**src/rtl/stage2_k_unpack_pkg.sv**
```systemverilog
// Shared layout definitions for the stage-2 category-k message: byte offsets,
// defaults, FSM state encoding and the decoded field bundle.
package stage2_k_unpack_pkg;

   localparam int         MSG_BYTES_DEF  = 35;
   localparam logic [7:0] K_CATEGORY_DEF = 8'h6B;
   localparam int         SHIFT_W        = 8 * MSG_BYTES_DEF;

   // byte offsets from the start of the packed message (byte 0 = first on the wire)
   localparam int OFF_PID    = 0;
   localparam int OFF_CAT    = 1;
   localparam int OFF_TYPE   = 2;
   localparam int OFF_RSV0   = 3;
   localparam int OFF_SYM    = 4;
   localparam int OFF_RSV1   = 9;
   localparam int OFF_EXP    = 10;
   localparam int OFF_SDEN   = 13;
   localparam int OFF_SPRICE = 14;
   localparam int OFF_PDEN   = 18;
   localparam int OFF_BPRICE = 19;
   localparam int OFF_BSIZE  = 23;
   localparam int OFF_OPRICE = 27;
   localparam int OFF_OSIZE  = 31;

   typedef enum logic [1:0] {
      ST_IDLE    = 2'd0,
      ST_COLLECT = 2'd1,
      ST_HOLD    = 2'd2
   } state_e;

   typedef struct packed {
      logic [7:0]  participant_id;
      logic [7:0]  msg_category;
      logic [7:0]  msg_type;
      logic [39:0] security_symbol;
      logic [23:0] expiration_block;
      logic [7:0]  strike_den_code;
      logic [31:0] strike_price;
      logic [7:0]  premium_den_code;
      logic [31:0] bid_price;
      logic [31:0] bid_size;
      logic [31:0] offer_price;
      logic [31:0] offer_size;
   } k_fields_t;

   // MSB position of a byte offset once the whole message sits in the shift register
   function automatic int msb_of(input int off);
      return SHIFT_W - 1 - 8 * off;
   endfunction

   function automatic logic rsvd_nonzero(input logic [SHIFT_W-1:0] s);
      return (|s[SHIFT_W-1-8*OFF_RSV0 -: 8]) | (|s[SHIFT_W-1-8*OFF_RSV1 -: 8]);
   endfunction

endpackage

```
**src/rtl/stage2_k_field_split.sv**
```systemverilog
// Combinational slice of the assembled 280-bit message into its named fields.
module stage2_k_field_split
   import stage2_k_unpack_pkg::*;
(
   input  logic [SHIFT_W-1:0] shift_i,
   output k_fields_t          fields_o
);

   assign fields_o.participant_id   = shift_i[msb_of(OFF_PID)    -: 8];
   assign fields_o.msg_category     = shift_i[msb_of(OFF_CAT)    -: 8];
   assign fields_o.msg_type         = shift_i[msb_of(OFF_TYPE)   -: 8];
   assign fields_o.security_symbol  = shift_i[msb_of(OFF_SYM)    -: 40];
   assign fields_o.expiration_block = shift_i[msb_of(OFF_EXP)    -: 24];
   assign fields_o.strike_den_code  = shift_i[msb_of(OFF_SDEN)   -: 8];
   assign fields_o.strike_price     = shift_i[msb_of(OFF_SPRICE) -: 32];
   assign fields_o.premium_den_code = shift_i[msb_of(OFF_PDEN)   -: 8];
   assign fields_o.bid_price        = shift_i[msb_of(OFF_BPRICE) -: 32];
   assign fields_o.bid_size         = shift_i[msb_of(OFF_BSIZE)  -: 32];
   assign fields_o.offer_price      = shift_i[msb_of(OFF_OPRICE) -: 32];
   assign fields_o.offer_size       = shift_i[msb_of(OFF_OSIZE)  -: 32];

endmodule

```
**src/rtl/stage2_k_unpack.sv**
```systemverilog
// Stage-2 category-k unpacker: collects a byte stream into a message register,
// screens the category byte and presents the decoded fields until consumed.
//
//   state      | meaning
//   -----------+---------------------------------------------------------
//   ST_IDLE    | waiting for an in_sof beat; other beats are ignored
//   ST_COLLECT | shifting message bytes in; sof restarts, bad category drops
//   ST_HOLD    | full message presented on out_valid; input back-pressured
module stage2_k_unpack
   import stage2_k_unpack_pkg::*;
#(
   parameter int         MSG_BYTES  = MSG_BYTES_DEF,
   parameter logic [7:0] K_CATEGORY = K_CATEGORY_DEF
) (
   input  logic        clk,
   input  logic        rst_n,
   input  logic [7:0]  in_data,
   input  logic        in_valid,
   input  logic        in_sof,
   output logic        in_ready,
   output logic        out_valid,
   input  logic        out_ready,
   output logic [7:0]  participant_id,
   output logic [7:0]  msg_category,
   output logic [7:0]  msg_type,
   output logic [39:0] security_symbol,
   output logic [23:0] expiration_block,
   output logic [7:0]  strike_den_code,
   output logic [31:0] strike_price,
   output logic [7:0]  premium_den_code,
   output logic [31:0] bid_price,
   output logic [31:0] bid_size,
   output logic [31:0] offer_price,
   output logic [31:0] offer_size,
   output logic        rsvd_err,
   output logic        drop_pulse
);

   localparam logic [5:0] LAST_CNT = 6'(MSG_BYTES - 1);

   state_e             state_q;
   logic [5:0]         count_q;
   logic [SHIFT_W-1:0] shift_q;
   logic               out_valid_q;
   logic               rsvd_err_q;
   logic               drop_q;
   logic               in_ready_q;

   logic               accept;
   logic [SHIFT_W-1:0] shift_d;
   logic [SHIFT_W-1:0] shift_sof;
   k_fields_t          fields;

   // in_ready is registered, so acceptance is judged on the registered copy
   assign accept    = in_valid & in_ready_q;
   assign shift_d   = {shift_q[SHIFT_W-9:0], in_data};
   assign shift_sof = {{(SHIFT_W-8){1'b0}}, in_data};

   always_ff @(posedge clk or negedge rst_n) begin
      if (!rst_n) begin
         state_q     <= ST_IDLE;
         count_q     <= '0;
         shift_q     <= '0;
         out_valid_q <= 1'b0;
         rsvd_err_q  <= 1'b0;
         drop_q      <= 1'b0;
         in_ready_q  <= 1'b0;
      end else begin
         drop_q <= 1'b0;
         case (state_q)
            ST_IDLE: begin
               in_ready_q <= 1'b1;
               if (accept && in_sof) begin
                  shift_q <= shift_sof;
                  count_q <= 6'd1;
                  state_q <= ST_COLLECT;
               end
            end
            ST_COLLECT: begin
               in_ready_q <= 1'b1;
               if (accept) begin
                  if (in_sof) begin
                     drop_q  <= 1'b1;
                     shift_q <= shift_sof;
                     count_q <= 6'd1;
                  end else if (count_q == 6'd1 && in_data != K_CATEGORY) begin
                     drop_q  <= 1'b1;
                     count_q <= '0;
                     state_q <= ST_IDLE;
                  end else begin
                     shift_q <= shift_d;
                     count_q <= count_q + 6'd1;
                     if (count_q == LAST_CNT) begin
                        state_q     <= ST_HOLD;
                        out_valid_q <= 1'b1;
                        in_ready_q  <= 1'b0;
                        rsvd_err_q  <= rsvd_nonzero(shift_d);
                     end
                  end
               end
            end
            ST_HOLD: begin
               in_ready_q <= 1'b0;
               if (out_ready) begin
                  state_q     <= ST_IDLE;
                  count_q     <= '0;
                  out_valid_q <= 1'b0;
                  rsvd_err_q  <= 1'b0;
                  in_ready_q  <= 1'b1;
               end
            end
            default: begin
               state_q     <= ST_IDLE;
               count_q     <= '0;
               out_valid_q <= 1'b0;
               rsvd_err_q  <= 1'b0;
               in_ready_q  <= 1'b1;
            end
         endcase
      end
   end

   stage2_k_field_split u_split (
      .shift_i  (shift_q),
      .fields_o (fields)
   );

   assign in_ready         = in_ready_q;
   assign out_valid        = out_valid_q;
   assign rsvd_err         = rsvd_err_q;
   assign drop_pulse       = drop_q;
   assign participant_id   = fields.participant_id;
   assign msg_category     = fields.msg_category;
   assign msg_type         = fields.msg_type;
   assign security_symbol  = fields.security_symbol;
   assign expiration_block = fields.expiration_block;
   assign strike_den_code  = fields.strike_den_code;
   assign strike_price     = fields.strike_price;
   assign premium_den_code = fields.premium_den_code;
   assign bid_price        = fields.bid_price;
   assign bid_size         = fields.bid_size;
   assign offer_price      = fields.offer_price;
   assign offer_size       = fields.offer_size;

endmodule

```
**config.mk**
```make
export PLATFORM = asap7
export DESIGN_NAME = stage2_k_unpack
export DESIGN_NICKNAME = d
export VERILOG_FILES = /design/src/rtl/stage2_k_unpack_pkg.sv /design/src/rtl/stage2_k_field_split.sv /design/src/rtl/stage2_k_unpack.sv
export SDC_FILE = /design/constraint.sdc
export NUM_CORES = 1
export LEC_CHECK = 0
export BUFFER_PORTS_ARGS = -buffer_cell BUFx2_ASAP7_75t_R
export CORE_ASPECT_RATIO = 0.6
export CORE_MARGIN = 1.5
export CORE_UTILIZATION = 58
export CORNER = BC
export DETAILED_ROUTE_END_ITERATION = 10
export PLACE_DENSITY = 0.89
export REMOVE_ABC_BUFFERS = 1
export SKIP_LAST_GASP = 1
export SYNTH_ARGS = -nofsm -noshare
export SYNTH_HDL_FRONTEND = slang
export SYNTH_SLANG_ARGS = --single-unit
```
**constraint.sdc**
```tcl
# times in ps, capacitances in fF
create_clock -name clk -period 282 [get_ports clk]
set_input_delay 0 -clock clk [delete_from_list [all_inputs] [get_ports clk]]
set_output_delay 0 -clock clk [all_outputs]
set_load 10 [all_outputs]
```
==> results.json, run 1 <==
{
  "dp.cells": 1919,
  "initialDrtViolationCount": 549,
  "r2r_start": "count_q[2]$_DFFE_PN0P_",
  "routedWlPerCell_um": 2.378,
  "powerDensity_nw_per_um2": 12860,
  "avgSynthCellArea_um2": 0.1384,
  "die_h_um": 18.03,
  "syn_inst": 1577,
  "worst_slew_pin_slew_ps": 248.6,
  "track_usage_pct": 11.01,
  "globalRoutem3Util_pct": 22.88,
  "max-slew-margin-rel_pct": 22.30,
  "ys_ff_latch": 292,
  "skew_ps": 7.074,
  "vias_per_cell": 7.535,
  "rsz0062_at_grt": "false",
  "dr.pass1.iters": 5,
  "remaining_drc_errors": 0,
  "gp_congestion": 0.5793,
  "period_share_pct": 94.77,
  "overflow": 0,
  "clkLatencyLatePin_ps": 64,
  "dp_hpwl_mm": 3.295,
  "hp-class": "input pin to flip-flop",
  "cts_resized": 0,
  "dpl_cell_area_um2": 231.9,
  "min_from": "in_data[3]",
  "root_buffer": "BUFx8",
  "yosysUniqueCellTypes": 24,
  "cp-start-kind": "flip-flop",
  "status": "finished, final reports clean",
  "setup_ws_ps": 14.75,
  "vdd_drop_max_mv": 7.221,
  "cp-startpoint": "count_q[2]$_DFFE_PN0P_",
  "tns_ps": 0,
  "clk_pin_slew_worst_paths_ps": 16,
  "slew_violations": 0,
  "nets": 1891,
  "h-tree-depth": 1,
  "fmax_mhz": 3742,
  "cts_setup_buffers": 0,
  "portBuffers": 280,
  "setup_viol": 0,
  "grt_pass1_wl_mm": 7.432,
  "stdcell_area_um2": 241.3,
  "final_hold_viol_count": 0,
  "cts_buffer_depth": 3,
  "ys_seq_area_share_pct": 50.71,
  "pre_cts_ws_ps": 34.68,
  "crit_type": "flip-flop to flip-flop",
  "use_m2_pct": 26.04,
  "totalWireLength_mm": 4.747,
  "cts_buffers": 15,
  "vias": 15040,
  "cts_num_sinks": 292,
  "p_leak_nw": 107.3,
  "n_antenna_cell": 0,
  "start_util_pct": 58.79,
  "crit_arrival_ps": 315,
  "grt_max_degree": 88,
  "cts_tree": "built",
  "holdBufCountCts": 52,
  "fp.dieArea_um2": 505.5,
  "cp-end-kind": "flip-flop",
  "pin_count": 281,
  "required_ps": 330,
  "grt_pass1_vias": 13540,
  "core_area_um2": 371.3,
  "drive_above_1_share_pct": 22.80,
  "die_w_um": 28.04,
  "maxCapViolCount": 0,
  "area_growth_pct": 10.55,
  "netlist_area_um2": 218.3,
  "p_total_mw": 3.102,
  "num_rows": 55,
  "synth_warnings": 1,
  "final_cells": 1996,
  "fin_crit_ps": 267.3,
  "crit_fanout": 64,
  "gr-usage-m4_pct": 2.669,
  "grt-busiest-layer": "M2",
  "antenna_left": 0
}
-- power breakdown --
| part | total [mW] | internal, mW | switching, mW |
|---|---|---|---|
| registers | 0.991 | 0.943 | 0.0473 |
| clock network | 1.06 | 0.535 | 0.526 |
| logic | 1.05 | 0.244 | 0.807 |
-- layout make-up --
cell class / count / area (um2)
Clock inverter: 3 / 0.2333
Tap cell: 110 / 3.208
Fill cell: 1730 / 130.0
Timing Repair Buffer: 381 / 30.08
Multi-Input combinational cell: 613 / 66.51
Inverter: 283 / 12.41
Clock buffer: 22 / 5.409
Tie cell: 292 / 12.77
Sequential cell: 292 / 110.7
-- routing by layer --
layer  wire length [um]  up-vias
M7                    0        -
M6                    0        0
M5                  204        0
M4                  539      233
M3                 2419     1285
M2                 1584     8249
M1                    -     5273
-- metrics by stage --
step	hold slack, ps	util (%)
3_5_place_dp	4.478	62.45
3_3_place_gp	5.469	62.45
5_1_grt	1.606	65.00
4_1_cts	1.261	65.00
6_report	6.388	65.00
2_1_floorplan	-16.90	-
-- cells in the mapped netlist, drive strengths merged --
cell type / instances / area share, %
OA21: 12 / 0.56
DFFASRHQN: 292 / 51
AND4: 5 / 0.23
AOI21: 1 / 0.053
AND5: 3 / 0.16
BUF: 388 / 13
AO21: 7 / 0.28
OR4: 277 / 13
NAND2: 5 / 0.20
OAI22: 1 / 0.067
OAI21: 276 / 15
XNOR2: 1 / 0.073
AND3: 6 / 0.24
TIEHI: 1 / 0.020
INV: 283 / 5.7
AND2: 1 / 0.040
OA211: 5 / 0.27
OR3: 11 / 0.44
NOR2: 2 / 0.11
-- kinds of logic (layout without fill, tap and decap cells) --
logic type	after synthesis	after routing	share of synthesized area, %
buffers and inverters	671	689	18.84
xor gates and xnor gates	1	1	0.07348
other	1	292	0.02004
AOI/OAI and AO/OA	302	302	15.98
and+or+nand+nor	310	310	14.37
DFF	292	292	50.71
-- final timing paths --
check	endpoint	cells past startpoint	slack, ps
max	shift_q[134]$_DFFE_PN0P_	6	15
min	shift_q[3]$_DFFE_PN0P_	6	6
max reg2reg	shift_q[134]$_DFFE_PN0P_	6	15
min reg2reg	shift_q[200]$_DFFE_PN0P_	1	38
max in group asynchronous	shift_q[244]$_DFFE_PN0P_	7	161
min in group asynchronous	shift_q[6]$_DFFE_PN0P_	6	7
-- flip-flops by register name, indices dropped and copies added, names as in the netlist --
signal      count
state_q         2
out_valid       1
drop_pulse      1
in_ready        1
count_q         6
rsvd_err        1
shift_q       280
-- cell usage in the layout (no fill, tap or decap), types with 10 or more instances in the layout --
cell | synthesis | final
BUFx16f | 0 | 12
TIEHIx1 | 1 | 292
INVx1 | 281 | 281
BUFx6f | 1 | 21
DFFASRHQNx1 | 292 | 292
BUFx2 | 364 | 334
OR4x1 | 277 | 277
OR3x1 | 11 | 10
BUFx3 | 22 | 28
OA21x2 | 12 | 12
OAI21x1 | 276 | 276
-- worst max-delay path: stages, from the launching register on --
cell	delay, ps
DFFASRHQNx1	54
AND3x1	19
AND4x1	16
OA21x2	35
BUFx6f	31
OR4x1	45
OAI21x1	8
Note: power is estimated with default switching activity, not from simulation.
==> run 2: changes to the inputs <==
--- a/config.mk
+++ b/config.mk
@@ -6,12 +6,14 @@
 export NUM_CORES = 1
 export LEC_CHECK = 0
 export BUFFER_PORTS_ARGS = -buffer_cell BUFx2_ASAP7_75t_R
+export CAP_MARGIN = 20
 export CORE_ASPECT_RATIO = 0.6
 export CORE_MARGIN = 1.5
 export CORE_UTILIZATION = 58
 export CORNER = BC
+export CTS_CLUSTER_SIZE = 25
 export DETAILED_ROUTE_END_ITERATION = 10
-export PLACE_DENSITY = 0.89
+export PLACE_DENSITY = 0.94
 export REMOVE_ABC_BUFFERS = 1
 export SKIP_LAST_GASP = 1
 export SYNTH_ARGS = -nofsm -noshare
==> run 2 against run 1 <==
- hold slack got worse by 6.2 ps
- clock skew fell by 1.0 ps
- design area fell by 0.57%
- non-clock buffer count fell by 1
- highest routed layer unchanged
- via count rose by 2.1%
- register-to-register slack improved by 6 ps
- count of clock-buffer cells in the layout fell by 4
==> results.json, run 2 (synthesized netlist as in run 1, its figures left out) <==
{
  "routed-wl-m4_um": 575,
  "cts_buffers": 15,
  "largest-register": "shift_q",
  "setup_ws_ps": 20.44,
  "overflow": 0,
  "remaining_drc_errors": 0,
  "track_usage_pct": 10.84,
  "routedLengthm2_mm": 1.505,
  "dp_hpwl_mm": 3.345,
  "crit_type": "flip-flop to flip-flop",
  "m3_length_mm": 2.473,
  "num_rows": 55,
  "dr.pass1.iters": 4,
  "crit_cells": 7,
  "cpPeakStageDelay_ps": 53,
  "r2r_slack_ps": 20,
  "cts_setup_buffers": 0,
  "gp_congestion": 0.5744,
  "vdd_drop_max_mv": 6.505,
  "required_ps": 330,
  "dpl_cell_area_um2": 231.7,
  "totalWireLength_mm": 4.732,
  "critPathSlowestCell": "DFFASRHQNx1",
  "cts_buffer_depth": 3,
  "r2r_start": "state_q[0]$_DFFE_PN0P_",
  "fp.dieArea_um2": 505.5,
  "nets": 1890,
  "critPathTopFamily": "buffers and inverters",
  "hp-class": "input pin to async pin",
  "pin_count": 281,
  "h-tree-depth": 1,
  "status": "finished, final reports clean",
  "crit_path_cell_trace": "INVx2 -> OA211x2 -> NAND2x2 -> NOR2x2 -> BUFx6f -> BUFx6f -> OAI21x1",
  "rsz0062_at_grt": "false",
  "period_share_pct": 92.75,
  "grt_max_degree": 64,
  "grt_pass1_vias": 13680,
  "routedWlPerCell_um": 2.379,
  "grt_pass1_wl_mm": 7.332,
  "die_w_um": 28.04,
  "area_growth_pct": 9.926,
  "cts_num_sinks": 292,
  "start_util_pct": 58.79,
  "crit_arrival_ps": 309,
  "layout_common_cells": "BUFx2, DFFASRHQNx1, TIEHIx1, INVx1, OR4x1",
  "initialDrtViolationCount": 574,
  "cp-startpoint": "state_q[0]$_DFFE_PN0P_",
  "setup_viol": 0,
  "vias": 15360,
  "root_buffer": "BUFx8",
  "slew_violations": 0,
  "cts_resized": 0,
  "layout_commonest_cell": "BUFx2",
  "cts_tree": "built",
  "portBuffers": 280,
  "reg.largest.list": "shift_q x280, count_q x6, state_q x2",
  "stdcell_area_um2": 239.9,
  "vias_per_cell": 7.721,
  "core_area_um2": 371.3,
  "max-slew-margin-rel_pct": 10.47,
  "n_antenna_cell": 0,
  "fmax_mhz": 3823,
  "final_hold_viol_count": 0,
  "antenna_left": 0,
  "cp-start-kind": "flip-flop",
  "cpMostUsedCell": "BUFx6f",
  "reg2reg_depth": 7,
  "maxCapViolCount": 0,
  "reg2reg_to": "shift_q[251]$_DFFE_PN0P_",
  "clkLatencyLatePin_ps": 66,
  "tns_ps": 0,
  "worst_slew_pin_slew_ps": 286.5,
  "fillers": 1600,
  "crit_end": "shift_q[251]$_DFFE_PN0P_",
  "largest_register_ffs": 280,
  "fin_crit_ps": 261.6,
  "cp-end-kind": "flip-flop",
  "drive_above_1_share_pct": 22.51,
  "pre_cts_ws_ps": 38.04,
  "die_h_um": 18.03,
  "critPathBufInv": 3,
  "hold_slack_ps": 0.1760,
  "powerDensity_nw_per_um2": 12470,
  "clk_pin_slew_worst_paths_ps": 14,
  "skew_ps": 6.040,
  "p_leak_nw": 106.0,
  "crit_fanout": 41
}
==> run 2: cell count changes in the layout (fill, tap and decap cells not counted), moves of 2 or more <==
cell	delta
BUFx2	-5
BUFx6f	-2
BUFx3	+6
BUFx12	-2
==> run 2: worst reg2reg max path, stage delays in order, from the launching register on <==
cell	delay, ps
DFFASRHQNx1	53
INVx2	18
OA211x2	33
NAND2x2	27
NOR2x2	20
BUFx6f	20
BUFx6f	28
OAI21x1	46
==> run 2: timing repair <==
| item | 4_1_cts | 5_1_grt |
|---|---|---|
| endpoints found under the setup margin | 0 | 0 |
| hold buffers | 48 | 0 |
| hold endpoints to repair | 240 | 0 |
==> run 2: per-stage QoR <==
step	util [%]	instances	total power, mW
floorplan	-	1480	1.620
global placement	62.40	1922	1.998
detailed placement	62.40	1922	2.008
CTS	64.63	1989	2.982
global route	64.63	1989	3.068
finish	64.63	1989	2.992
==> run 2: power breakdown <==
part / internal, mW / switching (mW)
combinational: 0.228 / 0.805
clock: 0.464 / 0.505
sequential: 0.944 / 0.0466
total: 1.64 / 1.36
==> run 2: final cells by class <==
cell class / count / area [um2] / area share (%)
multi-input combinational: 613 / 66.51 / 27.72
clock buffer: 18 / 4.695 / 1.957
tap: 110 / 3.208 / 1.337
tie: 292 / 12.77 / 5.323
clock inverter: 1 / 0.07290 / 0.03038
inverter: 283 / 12.41 / 5.171
timing repair buffer: 380 / 29.58 / 12.33
sequential: 292 / 110.7 / 46.13
==> run 2: per-layer routing <==
layer / vias to the layer above / share of wire, % / GRT usage (%)
M1: 5265 / - / -
M5: 0 / 3.7 / 1.757
M6: 0 / 0 / 0
M2: 8326 / 32 / 25.20
M4: 253 / 12 / 2.586
M7: - / 0 / 0
M3: 1513 / 52 / 23.25
==> run 2: worst min-delay path by stage <==
stage / endpoint / from / cells after the start / slack, ps
after floorplan: count_q[0]$_DFFE_PN0P_ / rst_n / 0 / -17
after global placement: shift_q[162]$_DFFE_PN0P_ / rst_n / 1 / 12
after detailed placement: shift_q[162]$_DFFE_PN0P_ / rst_n / 1 / 14
after CTS: shift_q[5]$_DFFE_PN0P_ / in_data[5] / 6 / 0.4
after global routing: shift_q[5]$_DFFE_PN0P_ / in_data[5] / 6 / 1
final: shift_q[36]$_DFFE_PN0P_ / rst_n / 6 / 0.2
==> run 3: changes to the inputs <==
--- a/config.mk
+++ b/config.mk
@@ -5,11 +5,12 @@
 export SDC_FILE = /design/constraint.sdc
 export NUM_CORES = 1
 export LEC_CHECK = 0
+export ABC_AREA = 1
 export BUFFER_PORTS_ARGS = -buffer_cell BUFx2_ASAP7_75t_R
 export CAP_MARGIN = 20
 export CORE_ASPECT_RATIO = 0.6
 export CORE_MARGIN = 1.5
-export CORE_UTILIZATION = 58
+export CORE_UTILIZATION = 60
 export CORNER = BC
 export CTS_CLUSTER_SIZE = 25
 export DETAILED_ROUTE_END_ITERATION = 10
==> run 3 against run 2 <==
- synthesized cell count increased by 39%
- flip-flop and latch count unchanged
- sequential power increased to 3.4 times the previous value
- maximum frequency decreased by 5.1%
- power increased to 4.2 times the previous value
- setup slack got worse by 14 ps
- clock skew increased by 1.7 ps
==> results.json, run 3 <==
{
  "status": "finished, final reports clean",
  "die_h_um": 20.17,
  "cts_num_sinks": 292,
  "powerDensity_nw_per_um2": 39210,
  "clkLatencyLatePin_ps": 67,
  "synth_top_area_share_pct": 37.55,
  "crit_path_cell_trace": "INVx2 -> NAND2x2 -> BUFx2 -> INVx1 -> NAND2x1 -> NOR2x2 -> BUFx6f -> BUFx24 -> AOI21x1 -> NOR2x2",
  "skew_ps": 7.690,
  "crit_fanout": 51,
  "cp-start-kind": "flip-flop",
  "yosysUniqueCellTypes": 26,
  "num_rows": 63,
  "ys_ff_latch": 292,
  "critPathBufInv": 5,
  "cpMostUsedCell": "NOR2x2",
  "reg.largest.list": "shift_q x280, count_q x6, state_q x2",
  "grt_pass1_vias": 16770,
  "dr.pass1.iters": 4,
  "overflow": 0,
  "avgSynthCellArea_um2": 0.1348,
  "setup_viol": 0,
  "vias": 17730,
  "cts_buffer_depth": 3,
  "fillers": 2157,
  "final_cells": 2689,
  "max-slew-margin-rel_pct": 63.51,
  "dpl_cell_area_um2": 307.9,
  "fin_crit_ps": 275.5,
  "vias_per_cell": 6.592,
  "synth.area.top_cells": "DFFASRHQNx1, NOR2x2, NOR2x1",
  "netlist_area_um2": 294.8,
  "routedWlPerCell_um": 2.044,
  "vdd_drop_max_mv": 26.82,
  "yosysMostFrequentCell": "NOR2x1",
  "slew_violations": 0,
  "p_int_mw": 5.410,
  "start_util_pct": 60.67,
  "p_switching_mw": 7.101,
  "grt_max_degree": 68,
  "dp_hpwl_mm": 4.099,
  "cp-end-kind": "flip-flop",
  "totalWireLength_mm": 5.496,
  "critPathSlowestCell": "DFFASRHQNx1",
  "period_share_pct": 97.69,
  "p_sw_share_pct": 56.76,
  "p_comb_share_pct": 64.2,
  "h-tree-depth": 1,
  "crit_type": "flip-flop to flip-flop",
  "largest-register": "shift_q",
  "maxCapViolCount": 0,
  "fmax_mhz": 3630,
  "final_hold_viol_count": 0,
  "r2r_slack_ps": 7,
  "root_buffer": "BUFx8",
  "antenna_left": 0,
  "cpPeakStageDelay_ps": 44,
  "clk_pin_slew_worst_paths_ps": 15,
  "track_usage_pct": 10.39,
  "portBuffers": 280,
  "dp.cells": 2602,
  "syn_inst": 2186,
  "synth_warnings": 1,
  "fp.dieArea_um2": 637.6,
  "initialDrtViolationCount": 303,
  "critPathTopFamily": "buffers and inverters",
  "drive_above_1_share_pct": 33.43,
  "pin_count": 281,
  "p_leak_nw": 150.3,
  "worst_slew_pin_slew_ps": 116.8,
  "cts_tree": "built",
  "ys_seq_area_share_pct": 37.55,
  "required_ps": 332,
  "grt_pass1_wl_mm": 8.832,
  "area_growth_pct": 8.255,
  "rsz0062_at_grt": "true",
  "hold_slack_ps": 5.786,
  "pwr-share-clk_pct": 9.1,
  "n_antenna_cell": 0,
  "cts_buffers": 16,
  "synth-main-ff-cell": "DFFASRHQNx1",
  "die_w_um": 31.62,
  "largest_register_ffs": 280,
  "stdcell_area_um2": 319.1,
  "yosysTopAreaCell": "DFFASRHQNx1",
  "seqPwrFrac_pct": 26.7,
  "crit_arrival_ps": 325,
  "hp-class": "input pin to flip-flop",
  "layout_commonest_cell": "NOR2x1",
  "remaining_drc_errors": 0,
  "nets": 2536,
  "async_reset_ff_share_pct": 100.0,
  "gp_congestion": 0.5721,
  "core_area_um2": 485.9,
  "synth_common_cells": "NOR2x1, NOR2x2, BUFx2",
  "layout_common_cells": "NOR2x1, NOR2x2, BUFx2, INVx1"
}
==> run 3: what timing repair did <==
item,4_1_cts,5_1_grt
hold buffers,57,2
setup endpoints to repair,0,10
setup buffers,0,0
hold endpoints to repair,178,4
resized for setup,0,1
==> run 3: worst register-to-register path, stage by stage (launching register included) <==
cell and delay (ps):
DFFASRHQNx1 44, INVx2 12, NAND2x2 8, BUFx2 16
INVx1 12, NAND2x1 15, NOR2x2 13, BUFx6f 25
BUFx24 45, AOI21x1 61, NOR2x2 9
==> run 3: cell type report <==
class	instances	area, um2	share of cell area, %
inverters	309	13.56	4.249
clock buffers	22	5.803	1.818
clock inverters	4	0.3645	0.1142
well taps	158	4.607	1.444
flip-flops and latches	292	110.7	34.69
multi-input cells	1197	137.3	43.01
repair buffers	415	34.06	10.67
tie cells	292	12.77	4.002
==> run 3: cells by family after synthesis <==
family	share of synthesized area, %
buffers and inverters	15.91
and+or+nand+nor	34.58
DFF	37.55
xor gates and xnor gates	0.1632
other	0.01484
AOI/OAI and AO/OA	11.78
==> run 3: power by group through the flow <==
stage	logic [mW]	registers (mW)	clock network, mW
after floorplan	7.15	2.38	0
after global placement	7.92	3.36	0
after detailed placement	8.02	3.37	0
after CTS	8.07	3.34	1.15
after global routing	8.30	3.38	1.19
final	8.04	3.34	1.14
==> run 3: per-stage QoR <==
| step | utilization, % | power [mW] | setup slack, ps | TNS (ps) |
|---|---|---|---|---|
| final | 65.67 | 12.51 | 6.517 | 0 |
| after global routing | 65.67 | 12.87 | -1.041 | -1.041 |
| after CTS | 65.50 | 12.56 | 14.18 | 0 |
| after detailed placement | 63.38 | 11.39 | 37.51 | 0 |
| after global placement | 63.38 | 11.28 | 41.43 | 0 |
| after floorplan | - | 9.525 | -5933 | -1667290 |
==> run 3: final timing paths <==
check,from,to,depth (start not counted)
min,in_sof,drop_pulse$_DFF_PN0_,7
max reg2reg,in_ready$_DFF_PN0_,shift_q[116]$_DFFE_PN0P_,10
max,in_ready$_DFF_PN0_,shift_q[116]$_DFFE_PN0P_,10
min reg2reg,out_valid$_DFFE_PN0P_,out_valid$_DFFE_PN0P_,1
max in group asynchronous,rst_n,shift_q[224]$_DFFE_PN0P_,11
min in group asynchronous,rst_n,shift_q[86]$_DFFE_PN0P_,8
==> run 3: layer usage <==
metal / part of all wire [%] / wire [um] / global-route usage (%) / up-vias
M7: 0 / 0 / 0 / -
M6: 0 / 0 / 0 / 0
M5: 3.2 / 174 / 1.440 / 0
M4: 10 / 559 / 2.442 / 236
M3: 54 / 2972 / 23.03 / 1088
M2: 33 / 1790 / 23.38 / 9834
M1: - / - / - / 6567
